$ cat src/rtl/mem_pkg.sv
// Shared types, op codes and byte-lane helpers for the MEM-stage SRAM access unit.
// Optional feature macro: MEM_ALIGN_CHECK_EN (word-access alignment trap).
package mem_pkg;

  localparam int unsigned AluOpW   = 8;
  localparam int unsigned RegAddrW = 5;
  localparam int unsigned RegDataW = 32;
  localparam int unsigned SramAW   = 32;  // incoming byte address
  localparam int unsigned SramDW   = 32;
  localparam int unsigned WaitCntW = 3;

  // ALU op codes as issued by the EX stage
  localparam logic [AluOpW-1:0] EXE_NOP_OP  = 8'h00;
  localparam logic [AluOpW-1:0] EXE_ADDU_OP = 8'h21;
  localparam logic [AluOpW-1:0] EXE_LB_OP   = 8'he0;
  localparam logic [AluOpW-1:0] EXE_LBU_OP  = 8'he4;
  localparam logic [AluOpW-1:0] EXE_LW_OP   = 8'he3;
  localparam logic [AluOpW-1:0] EXE_SB_OP   = 8'he8;
  localparam logic [AluOpW-1:0] EXE_SW_OP   = 8'heb;

  typedef enum logic [1:0] {StIdle, StAccess, StDone} mem_state_e;

  function automatic logic is_load(input logic [AluOpW-1:0] op);
    return (op == EXE_LW_OP) || (op == EXE_LB_OP) || (op == EXE_LBU_OP);
  endfunction

  function automatic logic is_store(input logic [AluOpW-1:0] op);
    return (op == EXE_SW_OP) || (op == EXE_SB_OP);
  endfunction

  function automatic logic is_word(input logic [AluOpW-1:0] op);
    return (op == EXE_LW_OP) || (op == EXE_SW_OP);
  endfunction

  // Active-low byte enables: only SB narrows the access; loads read the whole word
  function automatic logic [3:0] lane_be_n(input logic [AluOpW-1:0] op, input logic [1:0] lane);
    return (op == EXE_SB_OP) ? ~(4'b0001 << lane) : 4'h0;
  endfunction

  function automatic logic [SramDW-1:0] load_extend(input logic [AluOpW-1:0] op,
                                                    input logic [1:0] lane,
                                                    input logic [SramDW-1:0] word);
    logic [7:0] b;
    b = word[{lane, 3'b000} +: 8];
    if (op == EXE_LB_OP) return {{24{b[7]}}, b};
    if (op == EXE_LBU_OP) return {24'h0, b};
    return word;
  endfunction

endpackage

$ cat src/rtl/mem_byte_lane.sv
// Combinational byte-lane steering: byte enables, store replication, load extension.
module mem_byte_lane
  import mem_pkg::*;
(
  input  logic [AluOpW-1:0] op,
  input  logic [1:0]        lane,
  input  logic [SramDW-1:0] wdata,
  input  logic [SramDW-1:0] rdata,
  output logic [3:0]        be_n,
  output logic [SramDW-1:0] wdata_rep,
  output logic [SramDW-1:0] rdata_ext
);

  // Lane decode for both directions of the access
  always_comb begin
    be_n      = lane_be_n(op, lane);
    wdata_rep = (op == EXE_SB_OP) ? {4{wdata[7:0]}} : wdata;
    rdata_ext = load_extend(op, lane, rdata);
  end

endmodule

$ cat src/rtl/mem_sram_access.sv
// MEM-stage access unit: multi-cycle word/byte accesses on an asynchronous SRAM with a
// pipeline stall request. Optional macro MEM_ALIGN_CHECK_EN traps misaligned LW/SW.
module mem_sram_access
  import mem_pkg::*;
#(
  parameter int unsigned WAIT_CYCLES = 1
) (
  input  logic                CLK,
  input  logic                RST,
  input  logic [AluOpW-1:0]   MEM_ALU_OP,
  input  logic                MEM_GPR_WE,
  input  logic [RegAddrW-1:0] MEM_GPR_WADDR,
  input  logic [RegDataW-1:0] MEM_GPR_WDATA,
  input  logic [SramAW-1:0]   MEM_SRAM_ADDR,
  input  logic [SramDW-1:0]   MEM_SRAM_WDATA,
  output logic                WB_GPR_WE,
  output logic [RegAddrW-1:0] WB_GPR_WADDR,
  output logic [RegDataW-1:0] WB_GPR_WDATA,
  output logic                STALL_REQ_MEM,
  output logic [19:0]         SRAM_ADDR,
  input  logic [SramDW-1:0]   SRAM_DQ_I,
  output logic [SramDW-1:0]   SRAM_DQ_O,
  output logic                SRAM_DQ_OE,
  output logic                SRAM_CE_N,
  output logic                SRAM_OE_N,
  output logic                SRAM_WE_N,
  output logic [3:0]          SRAM_BE_N,
  output logic                ADDR_ERR
);

  localparam logic RST_EN = 1'b0;
  localparam logic [WaitCntW-1:0] WaitInit = WaitCntW'(WAIT_CYCLES);

  mem_state_e          state_q;
  logic [WaitCntW-1:0] cnt_q;
  logic [AluOpW-1:0]   op_q;
  logic [1:0]          lane_q;
  logic [SramDW-1:0]   rdata_q;

  logic                run, mem_op, misalign, start;
  logic [AluOpW-1:0]   bl_op;
  logic [1:0]          bl_lane;
  logic [3:0]          bl_be_n;
  logic [SramDW-1:0]   bl_wdata, bl_rdata;
  logic                unused_addr;

  assign unused_addr = ^MEM_SRAM_ADDR[SramAW-1:22];
  assign run    = (RST != RST_EN);
  assign mem_op = is_load(MEM_ALU_OP) || is_store(MEM_ALU_OP);
`ifdef MEM_ALIGN_CHECK_EN
  assign misalign = is_word(MEM_ALU_OP) && (MEM_SRAM_ADDR[1:0] != 2'b00);
`else
  assign misalign = 1'b0;
`endif
  assign start = run && (state_q == StIdle) && mem_op && !misalign;

  // Steer from the live op while idle, from the latched op once the access is under way
  assign bl_op   = (state_q == StIdle) ? MEM_ALU_OP : op_q;
  assign bl_lane = (state_q == StIdle) ? MEM_SRAM_ADDR[1:0] : lane_q;

  mem_byte_lane u_byte_lane (
    .op        (bl_op),
    .lane      (bl_lane),
    .wdata     (MEM_SRAM_WDATA),
    .rdata     (rdata_q),
    .be_n      (bl_be_n),
    .wdata_rep (bl_wdata),
    .rdata_ext (bl_rdata)
  );

  // Access FSM with registered SRAM strobes, address, byte enables and store data
  always_ff @(posedge CLK) begin
    if (RST == RST_EN) begin
      state_q    <= StIdle;
      cnt_q      <= '0;
      op_q       <= EXE_NOP_OP;
      lane_q     <= 2'b00;
      rdata_q    <= '0;
      SRAM_ADDR  <= '0;
      SRAM_DQ_O  <= '0;
      SRAM_DQ_OE <= 1'b0;
      SRAM_CE_N  <= 1'b1;
      SRAM_OE_N  <= 1'b1;
      SRAM_WE_N  <= 1'b1;
      SRAM_BE_N  <= 4'hF;
    end else begin
      unique case (state_q)
        StIdle: begin
          if (start) begin
            state_q    <= StAccess;
            cnt_q      <= WaitInit;
            op_q       <= MEM_ALU_OP;
            lane_q     <= MEM_SRAM_ADDR[1:0];
            SRAM_ADDR  <= MEM_SRAM_ADDR[21:2];
            SRAM_BE_N  <= bl_be_n;
            SRAM_CE_N  <= 1'b0;
            SRAM_OE_N  <= !is_load(MEM_ALU_OP);
            SRAM_WE_N  <= !is_store(MEM_ALU_OP);
            SRAM_DQ_OE <= is_store(MEM_ALU_OP);
            if (is_store(MEM_ALU_OP)) SRAM_DQ_O <= bl_wdata;
          end
        end
        StAccess: begin
          if (cnt_q == '0) begin
            if (is_load(op_q)) rdata_q <= SRAM_DQ_I;
            state_q    <= StDone;
            SRAM_CE_N  <= 1'b1;
            SRAM_OE_N  <= 1'b1;
            SRAM_WE_N  <= 1'b1;
            SRAM_DQ_OE <= 1'b0;
          end else begin
            cnt_q <= cnt_q - 1'b1;
          end
        end
        StDone:  state_q <= StIdle;
        default: state_q <= StIdle;
      endcase
    end
  end

  // Stall request and write-back selection
  always_comb begin
    STALL_REQ_MEM = start || (run && (state_q == StAccess));
    ADDR_ERR      = run && (state_q == StIdle) && misalign;
    WB_GPR_WE     = MEM_GPR_WE;
    WB_GPR_WADDR  = MEM_GPR_WADDR;
    WB_GPR_WDATA  = MEM_GPR_WDATA;
    if (state_q == StDone) begin
      if (is_load(op_q)) WB_GPR_WDATA = bl_rdata;
      else               WB_GPR_WE    = 1'b0;
    end else if (mem_op) begin
      // No write-back until the access completes (or ever, if trapped)
      WB_GPR_WE = 1'b0;
    end
  end

endmodule

$ cat config.mk
export PLATFORM = asap7
export DESIGN_NAME = mem_sram_access
export DESIGN_NICKNAME = d
export VERILOG_FILES = /design/src/rtl/mem_pkg.sv /design/src/rtl/mem_byte_lane.sv /design/src/rtl/mem_sram_access.sv
export SDC_FILE = /design/constraint.sdc
export NUM_CORES = 1
export LEC_CHECK = 0
export BUFFER_PORTS_ARGS = -buffer_cell BUFx2_ASAP7_75t_R
export CORE_ASPECT_RATIO = 0.7
export CORE_MARGIN = 1
export CORE_UTILIZATION = 47
export CORNER = BC
export DETAILED_ROUTE_END_ITERATION = 8
export PLACE_DENSITY_LB_ADDON = 0.12
export SYNTH_ARGS = -nofsm -noshare
export SYNTH_HDL_FRONTEND = slang
export SYNTH_HIERARCHICAL = 1
export SYNTH_MINIMUM_KEEP_SIZE = 0
export SYNTH_SLANG_ARGS = --single-unit
$ cat constraint.sdc
# times in ps, capacitances in fF
create_clock -name CLK -period 320 [get_ports CLK]
set_input_delay 48 -clock CLK [delete_from_list [all_inputs] [get_ports CLK]]
set_output_delay 48 -clock CLK [all_outputs]
set_load 2 [all_outputs]
## Word level (Yosys, flattened, before mapping)

Cells that the tools add are included.

- $add $sub $neg: 1
- Bitwise logic cells: 1
- Shift-type cells: 2
- Muxes and demuxes: 32
- Reduce and logical (&&, ||, !) cells: 21
- Equality and inequality tests: 16

Operator list:

| cell | number |
|---|---|
| 2-to-1 mux 32 bit | 7 |
| equality test 8 bit, second input constant | 11 |
| indexed part select 32 x 6 -> 8 bit | 1 |
| 2-to-1 mux 1 bit | 12 |
| AND reduction 3 bit | 4 |
| 2-to-1 mux 8 bit | 1 |
| case mux 1 bit (2 select lines) | 4 |
| logical OR 1 bit | 7 |
| 2-to-1 mux 2 bit | 3 |
| 2-to-1 mux 3 bit | 2 |
| != test 2 bit, second input constant | 3 |
| case mux 3 bit (2 select lines) | 1 |
| 2-to-1 mux 4 bit | 1 |
| inverter 4 bit | 1 |
| case mux 2 bit (2 select lines) | 1 |
| AND reduction 2 bit | 2 |
| left shift 1 x 2 -> 4 bit, first input constant | 1 |
| logical AND 1 bit | 3 |
| logical NOT 3 bit | 1 |
| subtractor 3 x 1 -> 3 bit, second input constant | 1 |
| equality test 2 x 1 -> 1 bit, second input constant | 1 |
| equality test 2 bit, second input constant | 1 |
| logical NOT 1 bit | 2 |
| logical NOT 2 bit | 1 |
| nonzero test 2 bit | 1 |

- Word-level logic and storage cells: 85
- Bits of input ports: 144
- Output and inout bits: 100
- Flip-flop bits (word level): 107

## Depth between registers and ports, before layout

Gate-level depths: netlist of the first run.

- Depth after elaboration: 9
- Mapped depth: 11

## Hierarchy

Netlist of the first run, hierarchy kept.

By module, submodules not included:

| module | times used | sequential area each (um^2) | cells each | area each (um^2) |
|---|---|---|---|---|
| mem_sram_access | 1 | 31.201 | 628 | 78.018 |
| mem_byte_lane | 1 | 0.000 | 132 | 12.291 |

## Least setup slack after synthesis of the first run

Ideal clock, no wire load.

- Path type: reg2out
- Start: reg state_q[1]
- End: out WB_GPR_WDATA[28]
- Setup slack: -1.6 ps
- Data arrival time: 273.6 ps
- Path buffers: 3
- Stages on the path, launching flop included: 12
- Cells stage by stage: DFFHQNx1 > BUFx6f > AND2x2 > BUFx2 > OA21x2 > AND2x4 > AND5x1 > AND4x2 > BUFx6f > AO21x2 > AND5x1 > AO21x1

- Longest elaborated chain between the ends: 9
- Elaborated cells between the ends (all ways): 16
- Those cells by class: eq/ne: 3; shift: 1; mux: 11; reduce/logical: 1

RTL lines:

| element | line | source |
|---|---|---|
| start: declaration | mem_sram_access.sv:34 | `mem_state_e state_q;` |
| start signal: assignment | mem_sram_access.sv:74 | `state_q <= StIdle;` |
| start signal: assignment | mem_sram_access.sv:90 | `state_q <= StAccess;` |
| start signal: assignment | mem_sram_access.sv:106 | `state_q <= StDone;` |
| logical NOT 2 bit * | mem_sram_access.sv:58 | `assign bl_op = (state_q == StIdle) ? MEM_ALU_OP : op_q;` |
| 2-to-1 mux 8 bit * | mem_sram_access.sv:58 |  |
| named net bl_op[7] | mem_sram_access.sv:41 | `logic [AluOpW-1:0] bl_op;` |
| equality test 8 bit | mem_pkg.sv:46 | `if (op == EXE_LBU_OP) return {24'h0, b};` |
| 2-to-1 mux 1 bit (2 in a row) | mem_pkg.sv:46 |  |
| 2-to-1 mux 32 bit | mem_pkg.sv:47 | `return word;` |
| 2-to-1 mux 32 bit * | mem_pkg.sv:46 |  |
| named net bl_rdata[28] | mem_sram_access.sv:44 | `logic [SramDW-1:0] bl_wdata, bl_rdata;` |
| 2-to-1 mux 32 bit * | mem_sram_access.sv:129 | `if (is_load(op_q)) WB_GPR_WDATA = bl_rdata;` |
| 2-to-1 mux 32 bit * | mem_sram_access.sv:128 | `if (state_q == StDone) begin` |
| end: declaration | mem_sram_access.sv:18 | `output logic [RegDataW-1:0] WB_GPR_WDATA,` |

Mark *: on every way through the listed nets, which the timed path passes. The rest lies on a longest branch. The select of a mux whose other input is x is not followed.

## Worst setup path after layout of the first run

- Start: reg state_q[0]
- End: out WB_GPR_WDATA[8]

- Longest elaborated chain between the ends: 9
- Elaborated cells between the ends (all ways): 16
- Those cells by class: eq/ne: 3; shift: 1; mux: 11; reduce/logical: 1

RTL lines:

| element | line | source |
|---|---|---|
| logical NOT 2 bit * | mem_sram_access.sv:59 | `assign bl_lane = (state_q == StIdle) ? MEM_SRAM_ADDR[1:0] : lane_q;` |
| 2-to-1 mux 2 bit * | mem_sram_access.sv:59 |  |
| named net bl_lane[0] | mem_sram_access.sv:42 | `logic [1:0] bl_lane;` |
| indexed part select 32 x 6 -> 8 bit * | mem_pkg.sv:44 | `b = word[{lane, 3'b000} +: 8];` |
| 2-to-1 mux 32 bit * | mem_pkg.sv:45 | `if (op == EXE_LB_OP) return {{24{b[7]}}, b};` |
| 2-to-1 mux 32 bit | mem_pkg.sv:46 |  |
| 2-to-1 mux 32 bit | mem_pkg.sv:47 |  |
| 2-to-1 mux 32 bit * | mem_pkg.sv:46 |  |
| named net bl_rdata[8] | mem_sram_access.sv:44 |  |
| 2-to-1 mux 32 bit * | mem_sram_access.sv:129 |  |
| 2-to-1 mux 32 bit * | mem_sram_access.sv:128 |  |

Marked as above.

==> results of run 1 <==
## worst paths after layout
check,from,endpoint,slack [ps],cells past startpoint
max,state_q[0],WB_GPR_WDATA[8],-47,11
min,MEM_SRAM_ADDR[12],SRAM_ADDR[10],7,2
max reg2reg,state_q[1],SRAM_DQ_O[30],32,10
min reg2reg,op_q[4],op_q[4],47,2
## cell usage after synthesis, drive strengths merged
cell    number
BUF         91
OAI21        6
INV        117
NAND3        2
AND2        18
OR3          9
AO211        3
OR5         35
AND4         5
OA211       96
OA21        18
AO22         7
OR2         11
AO221        1
XOR2         1
AO32         7
NOR2         4
AND3        14
AOI21        2
TIELO        1
AND5        38
XNOR2        1
NAND2        8
AO21       158
DFFHQN     107
## registers in the layout, summed over array words and instances, names as in the netlist
register / flops
op_q: 8
lane_q: 2
SRAM_OE_N: 1
cnt_q: 3
SRAM_ADDR: 20
SRAM_WE_N: 1
SRAM_CE_N: 1
SRAM_DQ_OE: 1
SRAM_BE_N: 4
rdata_q: 32
SRAM_DQ_O: 32
state_q: 2
## metrics by stage
step / power, W / hold WS [ps] / cell area, um2 / std cells / setup TNS, ps
6_report: 0.000951 / 6.75 / 108 / 1029 / -1421
5_1_grt: 0.000972 / 3.72 / 108 / 1029 / -1710
4_1_cts: 0.000953 / 5.52 / 108 / 1028 / -1532
3_5_place_dp: 0.000648 / 46.0 / 104 / 1004 / 0
3_3_place_gp: 0.000647 / 45.7 / 104 / 1004 / 0
2_1_floorplan: 0.000598 / 43.8 / 90.3 / 760 / 0
## power groups by stage
stage | Sequential (W) | Clock, W | Combinational (W)
after detailed placement | 0.000526 | 0 | 0.000122
after floorplan | 0.000526 | 0 | 0.0000725
after global routing | 0.000505 | 0.000333 | 0.000134
after global placement | 0.000526 | 0 | 0.000121
after CTS | 0.000505 | 0.000319 | 0.000129
final | 0.000505 | 0.000317 | 0.000129
## kinds of logic (layout without fill, tap and decap cells)
| kind of cell | after synthesis | after routing |
|---|---|---|
| and+or+nand+nor | 144 | 144 |
| buffers and inverters | 208 | 393 |
| other | 1 | 1 |
| AOI/OAI and AO/OA | 298 | 298 |
| DFF | 107 | 107 |
| xor gates and xnor gates | 2 | 2 |
## critical path, stage by stage, from the launching register on
cell and delay, ps:
DFFHQNx1 50, NAND2x2 20, OR2x2 17, OA21x2 23
AND2x2 17, AO211x2 18, AND4x2 36, BUFx6f 18
AO21x1 13, AND5x1 27, AO21x1 13, BUFx3 14
## metal layers
layer  up-vias  track usage, %  wire length [um]  share of wire (%)
M1        3105               -                 -                  -
M2        4198            28.4               941                 38
M3         678            20.0              1040                 42
M4         178            4.25               345                 14
M5           2            4.49               162                6.5
M6           0               0                 0                  0
M7           -               0                 0                  0
## timing repair
item	in CTS	in global routing
endpoints found under the hold margin	0	0
setup buffers	4	2
pin swaps	13	9
gates cloned	4	0
endpoints found under the setup margin	32	32
gates resized for setup	44	2
## layout make-up
type                            instances  area share, %
Timing Repair Buffer                  260           18.8
Inverter                              117           4.79
Sequential cell                       107           28.9
Tie cell                                1         0.0405
Multi-Input combinational cell        444           43.2
Clock inverter                          5          0.661
Tap cell                               84           2.27
Clock buffer                           11           1.36
==> impl_metrics.yaml, run 1 <==
run_status:
  status: "finished with violations"
  violations: "negative setup slack"
clocking:
  clk_path_buf_depth: 2
  cts_sinks: 107
  root_buffer: "BUFx4"
  cts_hold_buffers: 0
  cts.htree.levels: 3
  path_clk_slew_ps: 24
  cts_tree: "done"
  numCtsBuffers: 9
  clkLatencyLatePin_ps: 51
synth:
  yosys.area_share.simple_pct: 17.0
  yosys.area.top_type: "DFFHQNx1"
  ys_seq_area_share_pct: 34.5
  synth_adder_area_share_pct: 0
  netlist_instances: 760
  synthTopCellsByArea: "DFFHQNx1 35%, AO21x1 14%, OA211x2 12%"
  synth_area_um2: 90.3
  ys_warn_count: 33
  synth-xor-area-share_pct: 0.371
  synth-seq-cells: 107
  synth_top_area_share_pct: 34.5
  synth_compound_area_share_pct: 33.9
  synth_area_per_cell_um2: 0.119
  syn_nets: 904
  synth_comb_area_leader: "compound AO/OA/AOI/OAI gates"
  synth_cell_types: 33
sta:
  tightest_slew_ps: 131
  rsz0062_at_grt: "true"
  fmax_ghz: 2.72
  setup_violations: 32
  relSlewSlack_pct: 59.1
  slew_violations: 0
  hold_violations: 0
  skew_ps: 3.48
  fin_crit_ps: 367
  setup_ws_ps: -47.4
  fin_crit_sh_pct: 115
floorplan:
  core_area_um2: 187
  rows: 42
  start_util_pct: 48.2
  dieArea_um2: 252
  chipWidth_um: 18.6
  io_pins: 244
  die_h_um: 13.6
hold_path:
  hp-class: "primary input to flip-flop"
placed_design:
  io_buffers: 222
  place_congestion: 0.576
  pre_cts_slack_ps: 3.19
  hpwl_um: 1820
critical_path:
  criticalPathCategory: "flip-flop to output port"
  crit_required_ps: 272
  critPathLaunchType: "flip-flop"
  cp_max_fo: 7
  cp.arrival_ps: 319
  crit_path_end_kind: "output port"
route:
  postRouteAntennaNets: 0
  vias: 8161
  wire_per_inst_um: 2.42
  vias_per_cell: 7.93
  drc_errors: 0
  dr.pass1.iters: 4
  drt_iter0_markers: 183
  routed_wl_um: 2490
power_and_ir_drop:
  p_int_w: 0.000702
  seqPwrFrac_pct: 53.1
  combPwrFrac_pct: 13.6
  swShare_pct: 26.2
  clkPwrFrac_pct: 33.3
  switching_power_w: 0.000249
  power_density_nw_per_um2: 8800
  peakVddDrop_mv: 4.94
  p_leak_nw: 75.2
final_layout:
  fin_util_pct: 57.7
  fill_cells: 1092
  num-nets-final: 1084
  multi_input_area_um2: 46.7
  regArea_um2: 31.2
  drive_gt1_share_pct: 47.6
  area_growth_pct: 19.6
  final_cell_mix: "192 x BUFx2, 143 x AO21x1, 113 x INVx1"
  mostFrequentLayoutCell: "BUFx2"
  antenna_cells: 0
global_routing:
  grt_max_degree: 106
  track_usage_pct: 11.6
  grt_pass1_wl_um: 3730
  grt_pass1_vias: 7429
  gr-total-overflow: 0
flow_run:
  drv_cap: 0
Power figures use the tool's default switching activity.
==> run 2: changes to the inputs <==
- CORE_UTILIZATION: 47 -> 45
- TNS_END_PERCENT: unset -> 1
==> run 2 against run 1 <==
The flow still finishes with violations (negative setup slack). Setup slack got worse by 4.2 ps. Clock skew decreased by 0.41 ps. Final area increased by 0.15%. Clock power increased by 15%. Count of clock-buffer cells in the layout increased by 3. Die area increased by 3.9%. Via count increased by 0.75%. Critical path depth unchanged. Sequential power about the same. Final cell count decreased by 0.19%. Critical endpoint is now WB_GPR_WDATA[20]. Largest power group unchanged.
==> impl_metrics.yaml, run 2 (same netlist as run 1, synthesis figures left out) <==
run_status:
  status: "finished with violations"
  violations: "negative setup slack"
route:
  wl_m4_um: 304
  wire_per_inst_um: 2.41
  dr.pass1.iters: 4
  route.m3.wl_um: 1040
  vias_per_cell: 8.01
  routed_wl_um: 2470
  drc_errors: 0
  postRouteAntennaNets: 0
  drt_iter0_markers: 274
  dr.max_layer_used: "M5"
  m2_length_um: 983
  vias: 8222
sta:
  hold_violations: 0
  fin_crit_ps: 372
  fmax_ghz: 2.69
  slew_violations: 0
  worst_hold_slack_ps: 7.52
  relSlewSlack_pct: 47.8
  rsz0062_at_grt: "true"
  skew_ps: 3.07
  setup_ws_ps: -51.6
  tightest_slew_ps: 167
  fin_crit_sh_pct: 116
  setup_violations: 32
power_and_ir_drop:
  p_int_w: 0.000756
  peakVddDrop_mv: 4.37
  power_density_nw_per_um2: 9210
  switching_power_w: 0.000240
  clkPwrFrac_pct: 36.5
  p_leak_nw: 75.2
  swShare_pct: 24.1
  seqPwrFrac_pct: 50.7
  combPwrFrac_pct: 12.9
final_layout:
  instances_no_fill: 1027
  drive_gt1_share_pct: 47.5
  final_cell_mix: "196 x BUFx2, 143 x AO21x1, 113 x INVx1"
  area_growth_pct: 19.8
  antenna_cells: 0
  biggestRegsByFlops: "SRAM_DQ_O: 32 flops, rdata_q: 32 flops, SRAM_ADDR: 20 flops"
  fin_util_pct: 55.1
  num-nets-final: 1080
  design_area_um2: 108
  mostFrequentLayoutCell: "BUFx2"
critical_path:
  regToRegSetupSlack_ps: 29
  cp.arrival_ps: 324
  path_common_cell: "AO21x1"
  critPathLaunchType: "flip-flop"
  criticalPathCategory: "flip-flop to output port"
  reg2regPathDepth: 10
  crit_required_ps: 272
  cp_max_fo: 7
  r2r-end: "SRAM_DQ_O[24]"
  critPathMaxStageDelay_ps: 53
  cp_slowest_cell: "DFFHQNx2"
  reg2reg_from: "state_q[0]"
  path_cells: "NAND2x2 > OR2x2 > OA21x2 > AND2x4 > AND5x2 > AND4x2 > BUFx6f > AO21x1 > AND5x1 > AO21x1 > BUFx3"
  crit_path_end_kind: "output port"
clocking:
  cts_sinks: 107
  numCtsBuffers: 9
  cts.htree.levels: 3
  root_buffer: "BUFx4"
  clk_path_buf_depth: 2
  path_clk_slew_ps: 23
  cts_tree: "done"
  clkLatencyLatePin_ps: 50
placed_design:
  placed_cells: 1005
  place_congestion: 0.575
  hpwl_um: 1780
  placed_area_um2: 104
  io_buffers: 222
hold_path:
  hp-class: "primary input to flip-flop"
  worstHoldEndpoint: "SRAM_ADDR[3]"
  hold_path_depth: 2
  min_from: "MEM_SRAM_ADDR[5]"
floorplan:
  core_area_um2: 196
  dieArea_um2: 262
  start_util_pct: 46.0
  rows: 43
  chipWidth_um: 18.9
  die_h_um: 13.9
  io_pins: 244
flow_run:
  drv_cap: 0
global_routing:
  grt_max_degree: 106
  gr-total-overflow: 0
  grt_pass1_vias: 7394
  track_usage_pct: 11.0
  grt_pass1_wl_um: 3770
[run 2: metrics by stage]
stage	total power, W	setup slack (ps)	setup TNS [ps]
after floorplan	0.000598	3.11	0
after global placement	0.000648	3.50	0
after detailed placement	0.000648	1.73	0
after CTS	0.000998	-50.9	-1425
after global routing	0.00102	-61.2	-1765
final	0.000997	-51.6	-1443
[run 2: worst max-delay path by stage]
stage               depth (start not counted)  slack [ps]  startpoint          endpoint
finish                                     11         -52  state_q[0]  WB_GPR_WDATA[20]
detailed placement                         11           2  state_q[0]  WB_GPR_WDATA[20]
global route                               11         -61  state_q[0]   WB_GPR_WDATA[8]
global placement                           11           3  state_q[0]   WB_GPR_WDATA[8]
CTS                                        12         -51  state_q[0]   WB_GPR_WDATA[8]
floorplan                                  11           3  state_q[1]  WB_GPR_WDATA[28]
[run 2: worst max-delay path, delay by kind of cell, from the launching register on]
| family | cells | cell delay (ps) |
|---|---|---|
| and+or+nand+nor | 6 | 141 |
| buffers and inverters | 2 | 32 |
| DFF | 1 | 53 |
| AOI/OAI and AO/OA | 3 | 43 |
[run 2: layout make-up]
class / instances / area [um2]
clock buffer: 14 / 2.17
clock inverter: 2 / 0.423
fill: 1088 / 88.0
inverter: 117 / 5.18
multi-input combinational: 445 / 46.8
sequential: 107 / 31.2
tap: 86 / 2.51
tie: 1 / 0.0437
timing repair buffer: 255 / 19.9
[run 2: metal layers]
| layer | vias to the layer above | GRT usage [%] |
|---|---|---|
| M1 | 3099 | - |
| M2 | 4252 | 27.8 |
| M3 | 697 | 18.5 |
| M4 | 174 | 3.74 |
| M5 | 0 | 4.34 |
| M6 | 0 | 0 |
| M7 | - | 0 |
[run 2: power by group through the flow]
stage	Clock [W]	Combinational [W]	Sequential (W)
2_1_floorplan	0	0.0000725	0.000526
3_3_place_gp	0	0.000122	0.000526
3_5_place_dp	0	0.000122	0.000526
4_1_cts	0.000365	0.000128	0.000505
5_1_grt	0.000379	0.000134	0.000505
6_report	0.000363	0.000128	0.000505
[run 2: what timing repair did]
item                                    4_1_cts  5_1_grt
resized for setup                            38        3
endpoints found under the hold margin         0        0
setup buffers                                 2        1
endpoints found under the setup margin       32       32
hold buffers                                  0        0
cloned                                        2        1
pin swaps                                     9        6
==> run 3: changes to the inputs <==
- ABC_AREA: unset -> 1
- PLACE_DENSITY: unset -> 0.83
- PLACE_DENSITY_LB_ADDON: 0.12 -> unset
==> run 3 against run 2 <==
The flow still finishes with violations (negative setup slack). Flip-flop and latch count unchanged. Maximum frequency increased by 8.6%. First-iteration DRC count decreased by 30%. Critical path depth increased by 3. Total power increased by 4.0%. Global-route usage decreased by 1.3 points. Count of clock-buffer cells in the layout decreased by 3. Synthesized cell count increased by 20%.
==> impl_metrics.yaml, run 3 <==
run_status:
  status: "finished with violations"
  violations: "negative setup slack"
power_and_ir_drop:
  peakVddDrop_mv: 4.46
  power_density_nw_per_um2: 8160
  p_leak_nw: 82.9
final_layout:
  num-nets-final: 1255
  final_cell_mix: "190 x BUFx2, 149 x INVx1, 145 x OAI21x1"
  fin_util_pct: 54.7
  drive_gt1_share_pct: 34.1
  fill_cells: 1248
  area_growth_pct: 19.9
  multi_input_area_um2: 60.8
  antenna_cells: 0
  mostFrequentLayoutCell: "BUFx2"
  biggestRegsByFlops: "SRAM_DQ_O: 32 flops, rdata_q: 32 flops, SRAM_ADDR: 20 flops"
  regArea_um2: 31.2
critical_path:
  crit_required_ps: 272
  cp.arrival_ps: 294
  regToRegSetupSlack_ps: 48
  r2r-end: "SRAM_DQ_O[28]"
  crit_end: "WB_GPR_WDATA[2]"
  crit_path_end_kind: "output port"
  reg2regPathDepth: 12
  cp_max_fo: 8
  criticalPathCategory: "flip-flop to output port"
  reg2reg_from: "state_q[1]"
  cp-startpoint: "state_q[1]"
  critPathLaunchType: "flip-flop"
floorplan:
  core_area_um2: 232
  dieArea_um2: 302
  start_util_pct: 45.6
  io_pins: 244
  rows: 47
  die_h_um: 14.8
  chipWidth_um: 20.3
synth:
  yosys.area.top_type: "DFFHQNx1"
  netlist_instances: 913
  synth_area_per_cell_um2: 0.116
  syn_nets: 1057
  synth_top_area_share_pct: 29.4
  synth-seq-cells: 107
  yosys-top-cells-count: "149 x INVx1, 145 x OAI21x1, 107 x DFFHQNx1, 77 x AOI21x1, 74 x NAND2x1"
  async_flop_share_pct: 0
  synth_cell_types: 33
  yosysMostFrequentCell: "INVx1"
  ys.flop_type: "DFFHQNx1"
  ys_seq_area_share_pct: 29.4
  synthTopCellsByArea: "DFFHQNx1 29%, OAI21x1 16%, AOI21x1 8.5%"
  ys_warn_count: 33
  synth_area_um2: 106
clocking:
  cts_tree: "done"
  clkLatencyLatePin_ps: 54
  clk_path_buf_depth: 2
  cts_sinks: 107
  root_buffer: "BUFx4"
  path_clk_slew_ps: 27
  numCtsBuffers: 9
  cts.htree.levels: 3
  cts_hold_buffers: 0
route:
  dr.pass1.iters: 5
  drc_errors: 0
  drt_iter0_markers: 193
  vias: 8325
  postRouteAntennaNets: 0
  routed_wl_um: 2410
  vias_per_cell: 6.88
  wire_per_inst_um: 1.99
flow_run:
  drv_cap: 0
global_routing:
  grt_pass1_wl_um: 3820
  grt_max_degree: 104
  gr-total-overflow: 0
  track_usage_pct: 9.70
  grt_pass1_vias: 7795
sta:
  fin_crit_sh_pct: 107
  skew_ps: 5.55
  tns_ps: -564
  fmax_ghz: 2.92
  fin_crit_ps: 342
  setup_ws_ps: -22.1
  setup_violations: 32
  tightest_slew_ps: 207
  hold_violations: 0
  worst_hold_slack_ps: 6.23
  rsz0062_at_grt: "true"
  slew_violations: 0
  relSlewSlack_pct: 35.4
placed_design:
  place_congestion: 0.567
  hpwl_um: 1880
  io_buffers: 222
hold_path:
  hp-class: "primary input to flip-flop"
  min_from: "MEM_SRAM_ADDR[14]"
## run 3: worst max-delay path, cell delays in order (launching register included)
cell and delay, ps:
DFFHQNx1 44, AND2x4 20, BUFx6f 17, NOR2x1 8, AO21x1 20, NAND2x1 11
NOR2x1 16, BUFx6f 18, NAND2x2 11, BUFx6f 15, OAI21x1 7, INVx1 10
NOR2x1 9, AO21x1 18, BUFx3 14
## run 3: layer usage
layer / vias up / wire (um) / global-route usage, %
M1: 3317 / - / -
M2: 4339 / 969 / 24.0
M3: 542 / 974 / 15.7
M4: 121 / 357 / 5.45
M5: 6 / 106 / 2.92
M6: 0 / 0 / 0.0635
M7: - / 0 / 0
## run 3: how the worst min path moves through the flow
stage                     to  cells past startpoint
5_1_grt         SRAM_ADDR[6]                      3
4_1_cts        SRAM_ADDR[12]                      3
3_3_place_gp    SRAM_ADDR[6]                      1
6_report       SRAM_ADDR[12]                      3
2_1_floorplan    rdata_q[10]                      1
3_5_place_dp    SRAM_ADDR[4]                      1
## run 3: power breakdown
part / total, W / leakage (nW) / internal, W / switching, W
clock network: 0.000357 / 1.96 / 0.000151 / 0.000206
logic: 0.000175 / 63.6 / 0.0000785 / 0.0000961
registers: 0.000506 / 17.4 / 0.000504 / 0.00000169
## run 3: cell families after synthesis
group	after synthesis	share of synthesized area [%]
other cells	1	0.0413
buf+inv	235	13.5
xor+xnor	1	0.165
compound gates	347	36.2
flops	107	29.4
simple gates	222	20.7
## run 3: what timing repair did
item,4_1_cts,5_1_grt
gates cloned,2,2
gates resized for setup,38,25
endpoints found under the setup margin,32,32
pin swaps,17,19
setup buffers,8,1
## run 3: area by class of cell
type | count | area share (%)
sequential | 107 | 24.5
inverter | 153 | 5.42
clock buffer | 11 | 1.25
tap | 94 | 2.16
timing repair buffer | 269 | 17.6
clock inverter | 5 | 1.17
tie | 1 | 0.0344
multi-input combinational | 570 | 47.8
## run 3: per-stage QoR
stage          cell area (um2)  std cells  power, W  setup WS [ps]
3_3_place_gp               121       1181  0.000689           8.88
2_1_floorplan              106        913  0.000634           16.9
4_1_cts                    126       1207   0.00104          -25.0
5_1_grt                    127       1210   0.00106          -35.6
3_5_place_dp               121       1181  0.000691           7.10
6_report                   127       1210   0.00104          -22.1
